<file path="src/rtl/lfsr_run_controller.sv">
`timescale 1ns/1ps
`default_nettype none
// +--------------------------------------------------------------------------+
// | Module      : lfsr_run_controller                                        |
// | Description : Button-driven run sequencer for the LFSR/detector datapath. |
// |               Issues clear and run-enable, counts LFSR periods, honours  |
// |               pause requests and latches the detection total.            |
// | Revision    : 1.0  initial release                                       |
// +--------------------------------------------------------------------------+
module lfsr_run_controller #(
    parameter int PERIODS     = 4,
    parameter int PERIOD_W    = 3,
    parameter int HOLD_CYCLES = 1000,
    parameter int CNT_W       = 16
) (
    input  logic                clk,
    input  logic                reset,
    input  logic                start,
    input  logic                stop,
    input  logic                max_tick,
    input  logic                seq_det,
    input  logic                pause_req,
    output logic                run_en,
    output logic                clr,
    output logic                busy,
    output logic                done,
    output logic [CNT_W-1:0]    hits,
    output logic [PERIOD_W-1:0] period_idx
);

    localparam int HOLD_W = (HOLD_CYCLES > 1) ? $clog2(HOLD_CYCLES) : 1;

    localparam logic [PERIOD_W-1:0] c_PERIODS   = PERIOD_W'(PERIODS);
    localparam logic [HOLD_W-1:0]   c_HOLD_LAST = HOLD_W'(HOLD_CYCLES - 1);

    typedef enum logic [2:0] {
        ST_IDLE  = 3'd0,
        ST_CLEAR = 3'd1,
        ST_RUN   = 3'd2,
        ST_PAUSE = 3'd3,
        ST_DONE  = 3'd4
    } state_t;

    state_t              state_q, state_d;
    logic                run_en_q, run_en_d;
    logic                clr_q, clr_d;
    logic                busy_q, busy_d;
    logic                done_q, done_d;
    logic [CNT_W-1:0]    hits_q, hits_d;
    logic [CNT_W-1:0]    hit_acc_q, hit_acc_d;
    logic [PERIOD_W-1:0] period_idx_q, period_idx_d;
    logic [HOLD_W-1:0]   hold_cnt_q, hold_cnt_d;

    logic start_meta_q, start_sync_q, start_prev_q;
    logic stop_meta_q, stop_sync_q, stop_prev_q;

    logic                start_edge;
    logic                stop_edge;
    logic [CNT_W-1:0]    hit_inc;
    logic [PERIOD_W-1:0] period_next;

    // Chains reset high so a button held through reset never looks like a press.
    always_ff @(posedge clk or negedge reset) begin
        if (!reset) begin
            start_meta_q <= 1'b1;
            start_sync_q <= 1'b1;
            start_prev_q <= 1'b1;
            stop_meta_q  <= 1'b1;
            stop_sync_q  <= 1'b1;
            stop_prev_q  <= 1'b1;
        end else begin
            start_meta_q <= start;
            start_sync_q <= start_meta_q;
            start_prev_q <= start_sync_q;
            stop_meta_q  <= stop;
            stop_sync_q  <= stop_meta_q;
            stop_prev_q  <= stop_sync_q;
        end
    end

    assign start_edge  = start_sync_q & ~start_prev_q;
    assign stop_edge   = stop_sync_q & ~stop_prev_q;
    assign hit_inc     = (seq_det && !(&hit_acc_q)) ? hit_acc_q + CNT_W'(1) : hit_acc_q;
    assign period_next = period_idx_q + PERIOD_W'(1);

    always_comb begin
        state_d      = state_q;
        hits_d       = hits_q;
        hit_acc_d    = hit_acc_q;
        period_idx_d = period_idx_q;
        hold_cnt_d   = hold_cnt_q;

        case (state_q)
            ST_IDLE: begin
                if (start_edge) begin
                    state_d = ST_CLEAR;
                end
            end
            ST_CLEAR: begin
                state_d = stop_edge ? ST_IDLE : ST_RUN;
            end
            ST_RUN: begin
                if (stop_edge) begin
                    state_d = ST_IDLE;
                end else if (max_tick && (period_next == c_PERIODS)) begin
                    hits_d       = hit_inc;
                    hit_acc_d    = hit_inc;
                    period_idx_d = period_next;
                    state_d      = ST_DONE;
                end else begin
                    hit_acc_d = hit_inc;
                    if (max_tick) begin
                        period_idx_d = period_next;
                    end
                    if (pause_req) begin
                        state_d = ST_PAUSE;
                    end
                end
            end
            ST_PAUSE: begin
                if (stop_edge) begin
                    state_d = ST_IDLE;
                end else if (!pause_req) begin
                    state_d = ST_RUN;
                end
            end
            ST_DONE: begin
                if (stop_edge) begin
                    state_d = ST_IDLE;
                end else if (start_edge) begin
                    state_d = ST_CLEAR;
                end else if (hold_cnt_q == c_HOLD_LAST) begin
                    state_d = ST_IDLE;
                end else begin
                    hold_cnt_d = hold_cnt_q + HOLD_W'(1);
                end
            end
            default: begin
                state_d = ST_IDLE;
            end
        endcase

        // Clearing on entry makes period_idx read zero throughout CLEAR.
        if ((state_d == ST_CLEAR) && (state_q != ST_CLEAR)) begin
            hit_acc_d    = '0;
            period_idx_d = '0;
        end
        if ((state_d == ST_DONE) && (state_q != ST_DONE)) begin
            hold_cnt_d = '0;
        end

        run_en_d = (state_d == ST_RUN);
        clr_d    = (state_d == ST_CLEAR);
        busy_d   = (state_d == ST_CLEAR) || (state_d == ST_RUN) || (state_d == ST_PAUSE);
        done_d   = (state_d == ST_DONE);
    end

    always_ff @(posedge clk or negedge reset) begin
        if (!reset) begin
            state_q      <= ST_IDLE;
            run_en_q     <= 1'b0;
            clr_q        <= 1'b0;
            busy_q       <= 1'b0;
            done_q       <= 1'b0;
            hits_q       <= '0;
            hit_acc_q    <= '0;
            period_idx_q <= '0;
            hold_cnt_q   <= '0;
        end else begin
            state_q      <= state_d;
            run_en_q     <= run_en_d;
            clr_q        <= clr_d;
            busy_q       <= busy_d;
            done_q       <= done_d;
            hits_q       <= hits_d;
            hit_acc_q    <= hit_acc_d;
            period_idx_q <= period_idx_d;
            hold_cnt_q   <= hold_cnt_d;
        end
    end

    assign run_en     = run_en_q;
    assign clr        = clr_q;
    assign busy       = busy_q;
    assign done       = done_q;
    assign hits       = hits_q;
    assign period_idx = period_idx_q;

endmodule
`default_nettype wire

</file>
<file path="config.mk">
export PLATFORM = asap7
export DESIGN_NAME = lfsr_run_controller
export DESIGN_NICKNAME = d
export VERILOG_FILES = /design/src/rtl/lfsr_run_controller.sv
export SDC_FILE = /design/constraint.sdc
export NUM_CORES = 1
export LEC_CHECK = 0
export BUFFER_PORTS_ARGS = -buffer_cell BUFx2_ASAP7_75t_R
export CORE_UTILIZATION = 47
export CORNER = BC
export CTS_BUF_LIST = BUFx2_ASAP7_75t_R BUFx4_ASAP7_75t_R BUFx8_ASAP7_75t_R
export CTS_CLUSTER_SIZE = 12
export DETAILED_ROUTE_END_ITERATION = 6
export PLACE_DENSITY = 0.67
export SKIP_LAST_GASP = 1
export SLEW_MARGIN = 20
export SYNTH_ARGS = -nofsm -noshare
export SYNTH_HDL_FRONTEND = slang
export SYNTH_SLANG_ARGS = --single-unit
</file>
<file path="constraint.sdc">
# times in ps, capacitances in fF
create_clock -name clk -period 235 [get_ports clk]
set_input_delay 47 -clock clk [delete_from_list [all_inputs] [get_ports clk]]
set_output_delay 47 -clock clk [all_outputs]
set_load 1 [all_outputs]
</file>
<file path="asap7_excerpts/config.mk">
# Some lines of asap7/config.mk
# The design's config.mk overrides what is set with ?=.
export DONT_USE_CELLS          = *x1p*_ASAP7* *xp*_ASAP7*
export DONT_USE_CELLS          += SDF* ICG*
export IO_PLACER_H             ?= M4
export IO_PLACER_V             ?= M5
export PLACE_DENSITY ?= 0.60
export MIN_ROUTING_LAYER       ?= M2
export MIN_CLK_ROUTING_LAYER   ?= M4
export MAX_ROUTING_LAYER       ?= M7
</file>
<file path="asap7_excerpts/tech.lef">
# Some lines of asap7/lef/asap7_tech_1x_201209.lef
LAYER M1
  TYPE ROUTING ;
  DIRECTION VERTICAL ;
  PITCH 0.036 ;
  WIDTH 0.018 ;
END M1
LAYER M2
  TYPE ROUTING ;
  DIRECTION HORIZONTAL ;
  WIDTH 0.018 ;
  PITCH 0.045 0.036 ;
END M2
LAYER M3
  TYPE ROUTING ;
  DIRECTION VERTICAL ;
  PITCH 0.036 ;
  WIDTH 0.018 ;
END M3
LAYER M4
  TYPE ROUTING ;
  DIRECTION HORIZONTAL ;
  PITCH 0.048 ;
  WIDTH 0.024 ;
END M4
LAYER M5
  TYPE ROUTING ;
  DIRECTION VERTICAL ;
  PITCH 0.048 ;
  WIDTH 0.024 ;
END M5
LAYER M6
  TYPE ROUTING ;
  DIRECTION HORIZONTAL ;
  PITCH 0.064 ;
  WIDTH 0.032 ;
END M6
LAYER M7
  TYPE ROUTING ;
  DIRECTION VERTICAL ;
  PITCH 0.064 ;
  WIDTH 0.032 ;
  TYPE ROUTING ;
  DIRECTION VERTICAL ;
END M7
# Some lines of asap7/lef/asap7sc7p5t_28_R_1x_220121a.lef
SITE asap7sc7p5t
  CLASS CORE ;
  SIZE 0.054 BY 0.270 ;
END asap7sc7p5t
</file>
<file path="asap7_excerpts/setRC.tcl">
# Some lines of asap7/setRC.tcl
# Resistance in kohm and capacitance in fF, per um of wire. Final timing uses extracted values instead.
set_layer_rc -layer M2 -resistance 4.62311E-02 -capacitance 1.84542E-01
set_layer_rc -layer M3 -resistance 3.63251E-02 -capacitance 1.53955E-01
set_layer_rc -layer M4 -resistance 2.03083E-02 -capacitance 1.89434E-01
set_layer_rc -layer M5 -resistance 1.93005E-02 -capacitance 1.71593E-01
set_layer_rc -layer M6 -resistance 1.18619E-02 -capacitance 1.76146E-01
set_layer_rc -layer M7 -resistance 1.25311E-02 -capacitance 1.47030E-01
set_wire_rc -signal -resistance 3.23151E-02 -capacitance 1.73323E-01
set_wire_rc -clock -resistance 5.13971E-02 -capacitance 1.44549E-01
</file>
<file path="asap7_excerpts/cells.lib">
/* An excerpt, not the whole library; the values are those that the flow read. Cells: for some kinds
   of gate, the type with the most total area after synthesis. It also covers part of the worst
   setup path after layout. Some of that path's arcs have their delay table, in full. Further tables
   are examples, with their first few index points only. All files have the units and conditions of
   the first. Everything else is left out. */
/* asap7/lib/NLDM/asap7sc7p5t_AO_RVT_FF_nldm_211120.lib.gz */
library (asap7sc7p5t_AO_RVT_FF_nldm_211120) {
  delay_model : table_lookup;
  capacitive_load_unit (1,ff);
  leakage_power_unit : "1pW";
  time_unit : "1ps";
  voltage_unit : "1V";
  input_threshold_pct_fall : 50;
  input_threshold_pct_rise : 50;
  nom_temperature : 0;
  nom_voltage : 0.77;
  output_threshold_pct_fall : 50;
  output_threshold_pct_rise : 50;
  slew_lower_threshold_pct_fall : 10;
  slew_lower_threshold_pct_rise : 10;
  slew_upper_threshold_pct_fall : 90;
  slew_upper_threshold_pct_rise : 90;
  operating_conditions (PVT_0P77V_0C) {
    process : 1;
    temperature : 0;
    voltage : 0.77;
  }
  lu_table_template (delay_template_7x7_x1) {
    variable_1 : input_net_transition;
    variable_2 : total_output_net_capacitance;
  }
  cell (AO21x1_ASAP7_75t_R) {
    area : 0.08748;
    leakage_power () {
      value : 82.0151;
    }
    pin (Y) {
      direction : output;
      function : "(A1 * A2) + (B)";
    }
    pin (A1) {
      direction : input;
      capacitance : 0.620008;
    }
    pin (A2) {
      direction : input;
      capacitance : 0.634173;
    }
    pin (B) {
      direction : input;
      capacitance : 0.634463;
    }
  }
  cell (AO21x2_ASAP7_75t_R) {
    area : 0.10206;
    pin (Y) {
      direction : output;
      function : "(A1 * A2) + (B)";
      timing () {
        related_pin : "A2";
        timing_sense : positive_unate;
        timing_type : combinational;
        cell_rise (delay_template_7x7_x1) {
          index_1 ("5, 10, 20, 40, 80, 160, 320");
          index_2 ("1.44, 2.88, 5.76, 11.52, 23.04, 46.08, 92.16");
          values ( \
            "15.0702, 17.6039, 21.9583, 29.8937, 45.2308, 75.6512, 136.405", \
            "16.5757, 19.0694, 23.4483, 31.4018, 46.6684, 77.0979, 137.851", \
            "19.1779, 21.6981, 26.057, 33.9967, 49.3432, 79.7698, 140.532", \
            "22.9414, 25.502, 29.9545, 37.9342, 53.3079, 83.7399, 144.506", \
            "27.7747, 30.4032, 34.8592, 42.9282, 58.3882, 88.8906, 149.673", \
            "33.9105, 36.7729, 41.346, 49.4267, 64.6809, 95.2484, 156.081", \
            "41.2104, 44.4412, 49.3897, 57.6921, 73.0892, 103.37, 164.332" \
          );
        }
      }
    }
    pin (A1) {
      direction : input;
      capacitance : 0.619635;
    }
    pin (A2) {
      direction : input;
      capacitance : 0.635558;
    }
    pin (B) {
      direction : input;
      capacitance : 0.635811;
    }
  }
}
/* asap7/lib/NLDM/asap7sc7p5t_INVBUF_RVT_FF_nldm_220122.lib.gz */
library (asap7sc7p5t_INVBUF_RVT_FF_nldm_211120) {
  cell (INVx1_ASAP7_75t_R) {
    area : 0.04374;
    leakage_power () {
      value : 32.6162;
    }
    pin (Y) {
      direction : output;
      function : "!A";
    }
    pin (A) {
      direction : input;
      capacitance : 0.683716;
    }
  }
}
/* asap7/lib/NLDM/asap7sc7p5t_SIMPLE_RVT_FF_nldm_211120.lib.gz */
library (asap7sc7p5t_SIMPLE_RVT_FF_nldm_250407) {
  lu_table_template (delay_template_7x7) {
    variable_1 : input_net_transition;
    variable_2 : total_output_net_capacitance;
  }
  power_lut_template (power_template_7x7) {
    variable_1 : input_transition_time;
    variable_2 : total_output_net_capacitance;
  }
  cell (AND2x2_ASAP7_75t_R) {
    area : 0.08748;
    cell_leakage_power : 91.3895;
    leakage_power () {
      value : 91.3895;
    }
    pin (Y) {
      direction : output;
      function : "(A * B)";
    }
    pin (A) {
      direction : input;
      capacitance : 0.565527;
    }
    pin (B) {
      direction : input;
      capacitance : 0.577011;
    }
  }
  cell (OR4x2_ASAP7_75t_R) {
    area : 0.11664;
    pin (Y) {
      direction : output;
      function : "(A) + (B) + (C) + (D)";
      timing () {
        related_pin : "D";
        timing_sense : positive_unate;
        timing_type : combinational;
        cell_fall (delay_template_7x7) {
          index_1 ("5, 10, 20, 40, 80, 160, 320");
          index_2 ("1.44, 2.88, 5.76, 11.52, 23.04, 46.08, 92.16");
          values ( \
            "31.6042, 34.883, 40.1276, 48.715, 63.5289, 91.0191, 144.699", \
            "32.4115, 35.6892, 40.9294, 49.5161, 64.3388, 91.8198, 145.517", \
            "33.878, 37.1541, 42.398, 50.9912, 65.8296, 93.2851, 147.001", \
            "36.5125, 39.7872, 45.0362, 53.6431, 68.4778, 95.9595, 149.639", \
            "40.348, 43.728, 49.1391, 57.9138, 72.9152, 100.441, 154.157", \
            "46.912, 50.4229, 55.989, 64.9699, 80.2001, 108.002, 161.838", \
            "59.0881, 62.8772, 68.7907, 78.2543, 93.878, 121.819, 175.719" \
          );
        }
      }
    }
    pin (A) {
      direction : input;
      capacitance : 0.656953;
    }
    pin (B) {
      direction : input;
      capacitance : 0.61397;
    }
    pin (C) {
      direction : input;
      capacitance : 0.611683;
    }
    pin (D) {
      direction : input;
      capacitance : 0.629715;
    }
  }
  cell (XNOR2x2_ASAP7_75t_R) {
    area : 0.16038;
    cell_leakage_power : 154.365;
    leakage_power () {
      value : 154.365;
    }
    pin (Y) {
      direction : output;
      function : "(A * B) + (!A * !B)";
      timing () {
        related_pin : "B";
        timing_sense : non_unate;
        timing_type : combinational;
        cell_rise (delay_template_7x7) {
          index_1 ("5, 10, 20, 40, 80, 160, 320");
          index_2 ("1.44, 2.88, 5.76, 11.52, 23.04, 46.08, 92.16");
          values ( \
            "20.2804, 22.5535, 26.6155, 34.3538, 49.5949, 79.9903, 140.713", \
            "21.748, 24.0141, 28.081, 35.8203, 51.0566, 81.4498, 142.173", \
            "24.3823, 26.647, 30.717, 38.4573, 53.7024, 84.1071, 144.818", \
            "27.984, 30.251, 34.3231, 42.0639, 57.2969, 87.6904, 148.423", \
            "33.1852, 35.4639, 39.5367, 47.2814, 62.5536, 92.9038, 153.617", \
            "40.6356, 42.9341, 47.0218, 54.7773, 70.0252, 100.459, 161.107", \
            "51.6216, 53.9281, 58.0407, 65.8239, 81.1063, 111.496, 172.279" \
          );
        }
      }
      internal_power () {
        related_pin : "B";
        rise_power (power_template_7x7) {
          index_1 ("5, 10, 20");
          index_2 ("1.44, 2.88, 5.76");
          values ( \
            "1.28126, 1.30148, 1.31864", \
            "1.26902, 1.28803, 1.30624", \
            "1.2616, 1.28099, 1.29937" \
          );
        }
      }
    }
    pin (A) {
      direction : input;
      capacitance : 1.08224;
    }
    pin (B) {
      direction : input;
      capacitance : 1.01434;
    }
  }
}
/* asap7/lib/NLDM/asap7sc7p5t_SEQ_RVT_FF_nldm_220123.lib */
library (asap7sc7p5t_SEQ_RVT_FF_nldm_220123) {
  power_lut_template (passive_power_template_7x1) {
    variable_1 : input_transition_time;
  }
  cell (DFFASRHQNx1_ASAP7_75t_R) {
    area : 0.37908;
    leakage_power () {
      value : 190.671;
    }
    pin (QN) {
      direction : output;
      function : "IQN";
    }
    pin (CLK) {
      direction : input;
      capacitance : 0.503152;
      internal_power () {
        when : "(!D * !RESETN * !SETN * !QN)";
        rise_power (passive_power_template_7x1) {
          index_1 ("5, 10");
          values ( \
            "0.3345, 0.32966" \
          );
        }
      }
    }
    pin (D) {
      direction : input;
      capacitance : 0.623429;
    }
    pin (RESETN) {
      direction : input;
      capacitance : 0.802909;
    }
    pin (SETN) {
      direction : input;
      capacitance : 1.16446;
    }
    ff (IQN,IQNN) {
      clear : "!SETN";
      clocked_on : "CLK";
      next_state : "!D";
      preset : "!RESETN";
    }
  }
}
</file>
; ---- Word-level counts from Yosys, hierarchy flattened
; Cells that the tools add are included.
[op_classes]
eq_ne = 16
n_bitwise = 5
reduce_logical = 16
n_addsub = 3
muxes = 25
[op_table]
columns = operator, count
row1 = 16-bit 2-to-1 mux, 4
row2 = 10-bit 2-to-1 mux, 5
row3 = 3-bit 2-to-1 mux, 14
row4 = "16-bit by 1-bit adder with 16-bit output, second input constant", 1
row5 = 16-bit AND reduction, 1
row6 = 3-bit one-hot mux with 5 select lines, 1
row7 = "3-bit by 2-bit == test with 1-bit output, second input constant", 4
row8 = "10-bit by 1-bit adder with 10-bit output, second input constant", 1
row9 = "10-bit == test, second input constant", 1
row10 = "3-bit == test, second input constant", 3
row11 = "2-bit by 1-bit != test with 1-bit output, second input constant", 4
row12 = "3-bit by 1-bit == test with 1-bit output, second input constant", 2
row13 = 3-bit AND reduction, 2
row14 = 1-bit logical AND, 4
row15 = 4-bit AND reduction, 1
row16 = 2-bit nonzero test, 2
row17 = "3-bit by 1-bit adder with 3-bit output, second input constant", 1
row18 = 3-bit zero test, 1
row19 = "3-bit by 1-bit != test with 1-bit output, second input constant", 1
row20 = "3-bit != test, second input constant", 1
row21 = 1-bit inverter, 3
row22 = 3-bit nonzero test, 1
row23 = 1-bit bitwise AND, 2
row24 = 1-bit logical OR, 2
row25 = 3 further kinds, 3
[totals]
input_bits = 7
register_bits = 58
elab_cells = 80
out_inout_bits = 23

; ---- Longest topological paths before layout
[depth]
depth_word = 10
depth_mapped = 6
depth_no_buf = 5

; ---- Worst setup path before layout
; Ideal clock, no wire load.
[synth_path]
path_type = flip-flop to flip-flop
start = reg hit_acc_q[2]
end = reg hits_q[10], in the netlist hits[10]
synth_period_minus_slack_ps = 220.1
setup_time_ps = 14.7
required_ps = 220.3
arrival_time_ps = 205.4
setup_slack_ps = 14.9
stages_incl_launch_ff = 6
n_path_buf = 0
cell_sequence = DFFASRHQNx1 OR4x1 OR4x2 OR5x1 XNOR2x2 AO21x2
[synth_via]
elab_chain_len = 4
elab_cells_between_ends = 5
classes_between = add/sub: 1 / mux: 1 / reduce/logical: 3
[synth_lines]
columns = element, line_no
row1 = from (decl), 50  ; logic [CNT_W-1:0] hit_acc_q, hit_acc_d;
row2 = from (signal assigned), 176  ; hit_acc_q <= hit_acc_d;
row3 = branches (longest 3 deep; another with 16-bit by 1-bit adder with 16-bit output), n/a
row4 = 16-bit 2-to-1 mux (*), 83  ; assign hit_inc = (seq_det && !(&hit_acc_q)) ? hit_acc_q + CNT_W'(1) : hit_acc_q;
row5 = to (signal assigned), 175  ; hits_q <= hits_d;
row6 = to (decl), 49  ; logic [CNT_W-1:0] hits_q, hits_d;
; Mark *: on every way between the ends.
; A chain may end at the register's enable or synchronous reset.

; ---- Worst setup path after layout
; Same ends and word-level chain as after synthesis.

; ---- Cells and area after synthesis, for the excerpt's cell types
[synth_cell_usage]
columns = cell_type, count, area_um2
row1 = DFFASRHQNx1, 57, 21.608
row2 = XNOR2x2, 16, 2.566
row3 = INVx1, 53, 2.318
row4 = AND2x2, 23, 2.012
row5 = AO21x1, 22, 1.925
row6 = OR4x2, 5, 0.583
row7 = AO21x2, 2, 0.204
row8 = types not in the excerpt (33), 138, 16.271
row9 = all cells, 316, 47.487

; ---- Cell delays on the worst setup path of the routed design
; Loads are pin plus wire capacitance. Wire resistance can move a delay away from a plain table lookup.
[layout_launch]
path_type = flip-flop to flip-flop
launch_clk_at_ps = 44.6
[layout_path_arcs]
columns = cell_type, arc, edge_in_out, input_wire_delay_ps, input_slew_ps, fanout, load_cap_fF, arc_delay_ps
row1 = DFFASRHQNx1, CLK->QN, rise->fall, 0.0, 22.1, 3, 2.17, 48.3
row2 = OR4x1, C->Y, fall->fall, 0.2, 23.5, 2, 1.40, 30.9
row3 = OR4x2, D->Y, fall->fall, 0.1, 13.6, 8, 6.68, 42.5
row4 = OR5x1, E->Y, fall->fall, 1.1, 26.9, 3, 3.18, 43.7
row5 = XNOR2x2, B->Y, fall->rise, 0.2, 24.8, 1, 0.72, 24.1
row6 = AO21x2, A2->Y, rise->rise, 0.1, 6.9, 1, 0.67, 14.3
[layout_capture]
arrival_time_ps = 250.1
required_ps = 266.9
setup_slack_ps = 16.7

==> flow_summary.json <==
{
  "die_area_um2": 145.2,
  "ios": 30,
  "drive_above_1_share_pct": 35.13,
  "worst_slack_ps": 16.75,
  "grt_usage_pct": 7.458,
  "overflow": 0,
  "initial_core_util_pct": 48.90,
  "fmax_ghz": 4.582,
  "diodes": 0,
  "nFillCells": 549,
  "max_stage_delay_ps": 48,
  "ys_seq_area_share_pct": 45.50,
  "clk_path_buf_depth": 2,
  "routed_via_density": 6.615,
  "cts_setup_buffers": 0,
  "final_net_count": 429,
  "rows": 36,
  "hold_viol_final": 0,
  "synth_cell_types": 40,
  "cp_data_required_time_ps": 267,
  "netlist_area_um2": 47.49,
  "power_frac_comb_pct": 42.7,
  "die_h_um": 12.05,
  "p_sw_mw": 0.4222,
  "layout.cells.non_filler": 499,
  "cp-start-kind": "flip-flop",
  "synthAdderAreaFrac_pct": 0,
  "swShare_pct": 40.42,
  "ys_warn_count": 1,
  "clock_sinks": 57,
  "die_w_um": 12.05,
  "crit_chain": "OR4x1, OR4x2, OR5x1, XNOR2x2, AO21x2",
  "hold_start": "stop",
  "yosys_most_used_dff": "DFFASRHQNx1",
  "vias": 3301,
  "seqPwrFrac_pct": 36.1,
  "syn_inst": 316,
  "drtPass1Iterations": 4,
  "ys_ff_latch": 57,
  "powerDensity_mw_per_mm2": 18550,
  "synth_compound_area_share_pct": 17.87,
  "core-area_um2": 97.10,
  "arrival_ps": 250,
  "first_global_vias": 2961,
  "period_share_pct": 92.87,
  "hp-class": "primary input to flip-flop",
  "gp_congestion": 0.5375,
  "outcome": "completed",
  "async_flop_share_pct": 100.0,
  "route.detailed.drc": 0,
  "dp_cells": 481,
  "crit_start": "hit_acc_q[2]",
  "max_slew_margin_pct": 71.35,
  "hpwl_um": 644.1,
  "endpoint_kind": "flip-flop",
  "postSynthAreaPerCell_um2": 0.1503,
  "synth_xor_area_share_pct": 6.079,
  "drtIter0Drc": 61,
  "setup_viol": 0,
  "grt_setup_unrepaired": "no",
  "grt_max_degree": 25,
  "p_leak_nw": 29.00,
  "max_cap_viol_count": 0,
  "cts_tree": "done",
  "area_growth_pct": 18.58,
  "place_ws_ps": 19.66,
  "setup-tns-final_ps": 0,
  "port_buffers": 29,
  "clock_latency_ps": 46,
  "max_slew.worst_pin.slew_ps": 91.69,
  "root_buffer": "BUFx2",
  "clk_pin_slew_ps": 23,
  "vdd_drop_max_mv": 5.837,
  "grt_pass1_wl_um": 1413,
  "cts_max_level": 3,
  "drt_wl_total_um": 880,
  "postRouteAntennaNets": 0,
  "power.share.clock_pct": 21.2,
  "yosys.area_share.simple_pct": 23.12,
  "cts_buffers": 9,
  "synth_comb_area_leader": "simple AND/OR/NAND/NOR gates",
  "critical_path_peak_fanout": 8,
  "skew_ps": 4.141,
  "slew_violations": 0,
  "intPower_mw": 0.6224,
  "reg2reg_from": "hit_acc_q[2]",
  "cpMaxStageDelayCell": "DFFASRHQNx1",
  "path_class": "flip-flop to flip-flop",
  "fin_crit_ps": 218.3,
  "wl_per_cell_um": 1.764
}
layer usage:
metal | track usage [%] | up-vias | part of all wire [%] | wire length (um)
M1 | - | 1241 | - | -
M7 | 0 | - | 0 | 0
M6 | 0 | 0 | 0 | 0
M3 | 13.83 | 160 | 48 | 423
M5 | 2.076 | 0 | 2.3 | 20
M2 | 18.24 | 1872 | 41 | 365
M4 | 2.552 | 28 | 8.1 | 71
path summary, 6_finish.rpt:
path / end / slack (ps) / cells after the start
worst min register to register: start_sync_q / 31 / 1
worst min-delay path: stop_meta_q / 10 / 2
min in group asynchronous: period_idx[0] / 11 / 1
max in group asynchronous: hits[0] / 159 / 2
worst max-delay path: hits[10] / 17 / 5
worst max register to register: hits[10] / 17 / 5
per-stage QoR:
step	total power, mW	area [um2]	hold slack, ps	util, %
after global placement	0.8269	54.94	30.99	56.58
after detailed placement	0.8312	54.94	31.56	56.58
after floorplan	0.7184	49.94	21.21	-
after global routing	1.081	56.31	5.628	57.99
after CTS	1.048	56.31	8.211	57.99
final	1.045	56.31	9.744	57.99
power by group through the flow:
stage	registers, mW	logic, mW	clock network [mW]
floorplan	0.392	0.326	0
global placement	0.384	0.443	0
detailed placement	0.385	0.446	0
CTS	0.377	0.448	0.223
global route	0.380	0.467	0.235
finish	0.377	0.446	0.221
critical path, delay by kind of cell (launching register included):
| family | cells | cell delay (ps) |
|---|---|---|
| flops | 1 | 48 |
| xor+xnor | 1 | 24 |
| simple gates | 3 | 117 |
| compound gates | 1 | 14 |
kinds of logic (layout without fill, tap and decap cells):
kind of cell / count (synthesis) / count (layout)
DFF: 57 / 57
buffers and inverters: 66 / 121
xor gates and xnor gates: 18 / 18
AOI/OAI and AO/OA: 69 / 69
other: 1 / 57
and+or+nand+nor: 105 / 105
layout make-up:
cell class              instances  area [um2]  share of cell area, %
tie cells                      57       2.493                  4.428
well taps                      72       2.100                  3.729
multi-input cells             192       22.35                  39.69
inverters                      53       2.318                  4.117
clock inverters                 6      0.3937                 0.6991
repair buffers                 52       4.214                  7.483
clock buffers                  10      0.8311                  1.476
flip-flops and latches         57       21.61                  38.37
sequential cells by signal (all words and copies together) (netlist names):
signal        flops
period_idx        3
hits             16
clr               1
stop_meta_q       1
stop_sync_q       1
start_prev_q      1
done              1
state_q           2
hold_cnt_q       10
busy              1
start_sync_q      1
start_meta_q      1
stop_prev_q       1
run_en            1
hit_acc_q        16
cell usage in the layout, fill, tap and decap left out, types with 5 or more instances in the layout:
master	count
BUFx3	19
OR4x1	5
DFFASRHQNx1	57
INVx1	53
NOR2x1	8
OR3x1	5
NOR3x1	11
XNOR2x2	16
AOI21x1	5
AND2x2	23
OA21x2	11
AND3x1	14
OR4x2	5
TIEHIx1	57
AND5x1	6
AO21x1	22
OR5x1	7
BUFx2	40
AND4x1	5
OAI21x1	6
synth_stat cells, types with 3 or more instances:
library cell / count / area (um2)
AO21x1: 22 / 1.925
OR2x2: 3 / 0.2624
OR3x4: 3 / 0.3937
INVx1: 53 / 2.318
NOR3x1: 11 / 1.764
AND5x1: 6 / 0.6998
OA21x2: 11 / 1.123
AOI21x1: 5 / 0.5832
NOR2x1: 8 / 0.6998
OA31x2: 4 / 0.8748
AND4x1: 5 / 0.5103
AND3x1: 14 / 1.225
OR2x4: 3 / 0.3499
OR4x2: 5 / 0.5832
OR5x1: 7 / 0.8165
OAI21x1: 6 / 0.6998
XNOR2x2: 16 / 2.566
AO221x1: 3 / 0.4374
OR3x1: 5 / 0.4374
DFFASRHQNx1: 57 / 21.61
OA211x2: 3 / 0.3499
NAND2x1: 4 / 0.3499
AO211x2: 4 / 0.9331
BUFx2: 8 / 0.5832
AND2x2: 23 / 2.012
OR4x1: 5 / 0.5103
what timing repair did:
item | in CTS | in global routing
gates resized for setup | 0 | 0
hold endpoints to repair | 2 | 0
hold buffers | 2 | 0
endpoints found under the setup margin | 0 | 0
No activity file was read; power rests on OpenSTA's default activity.
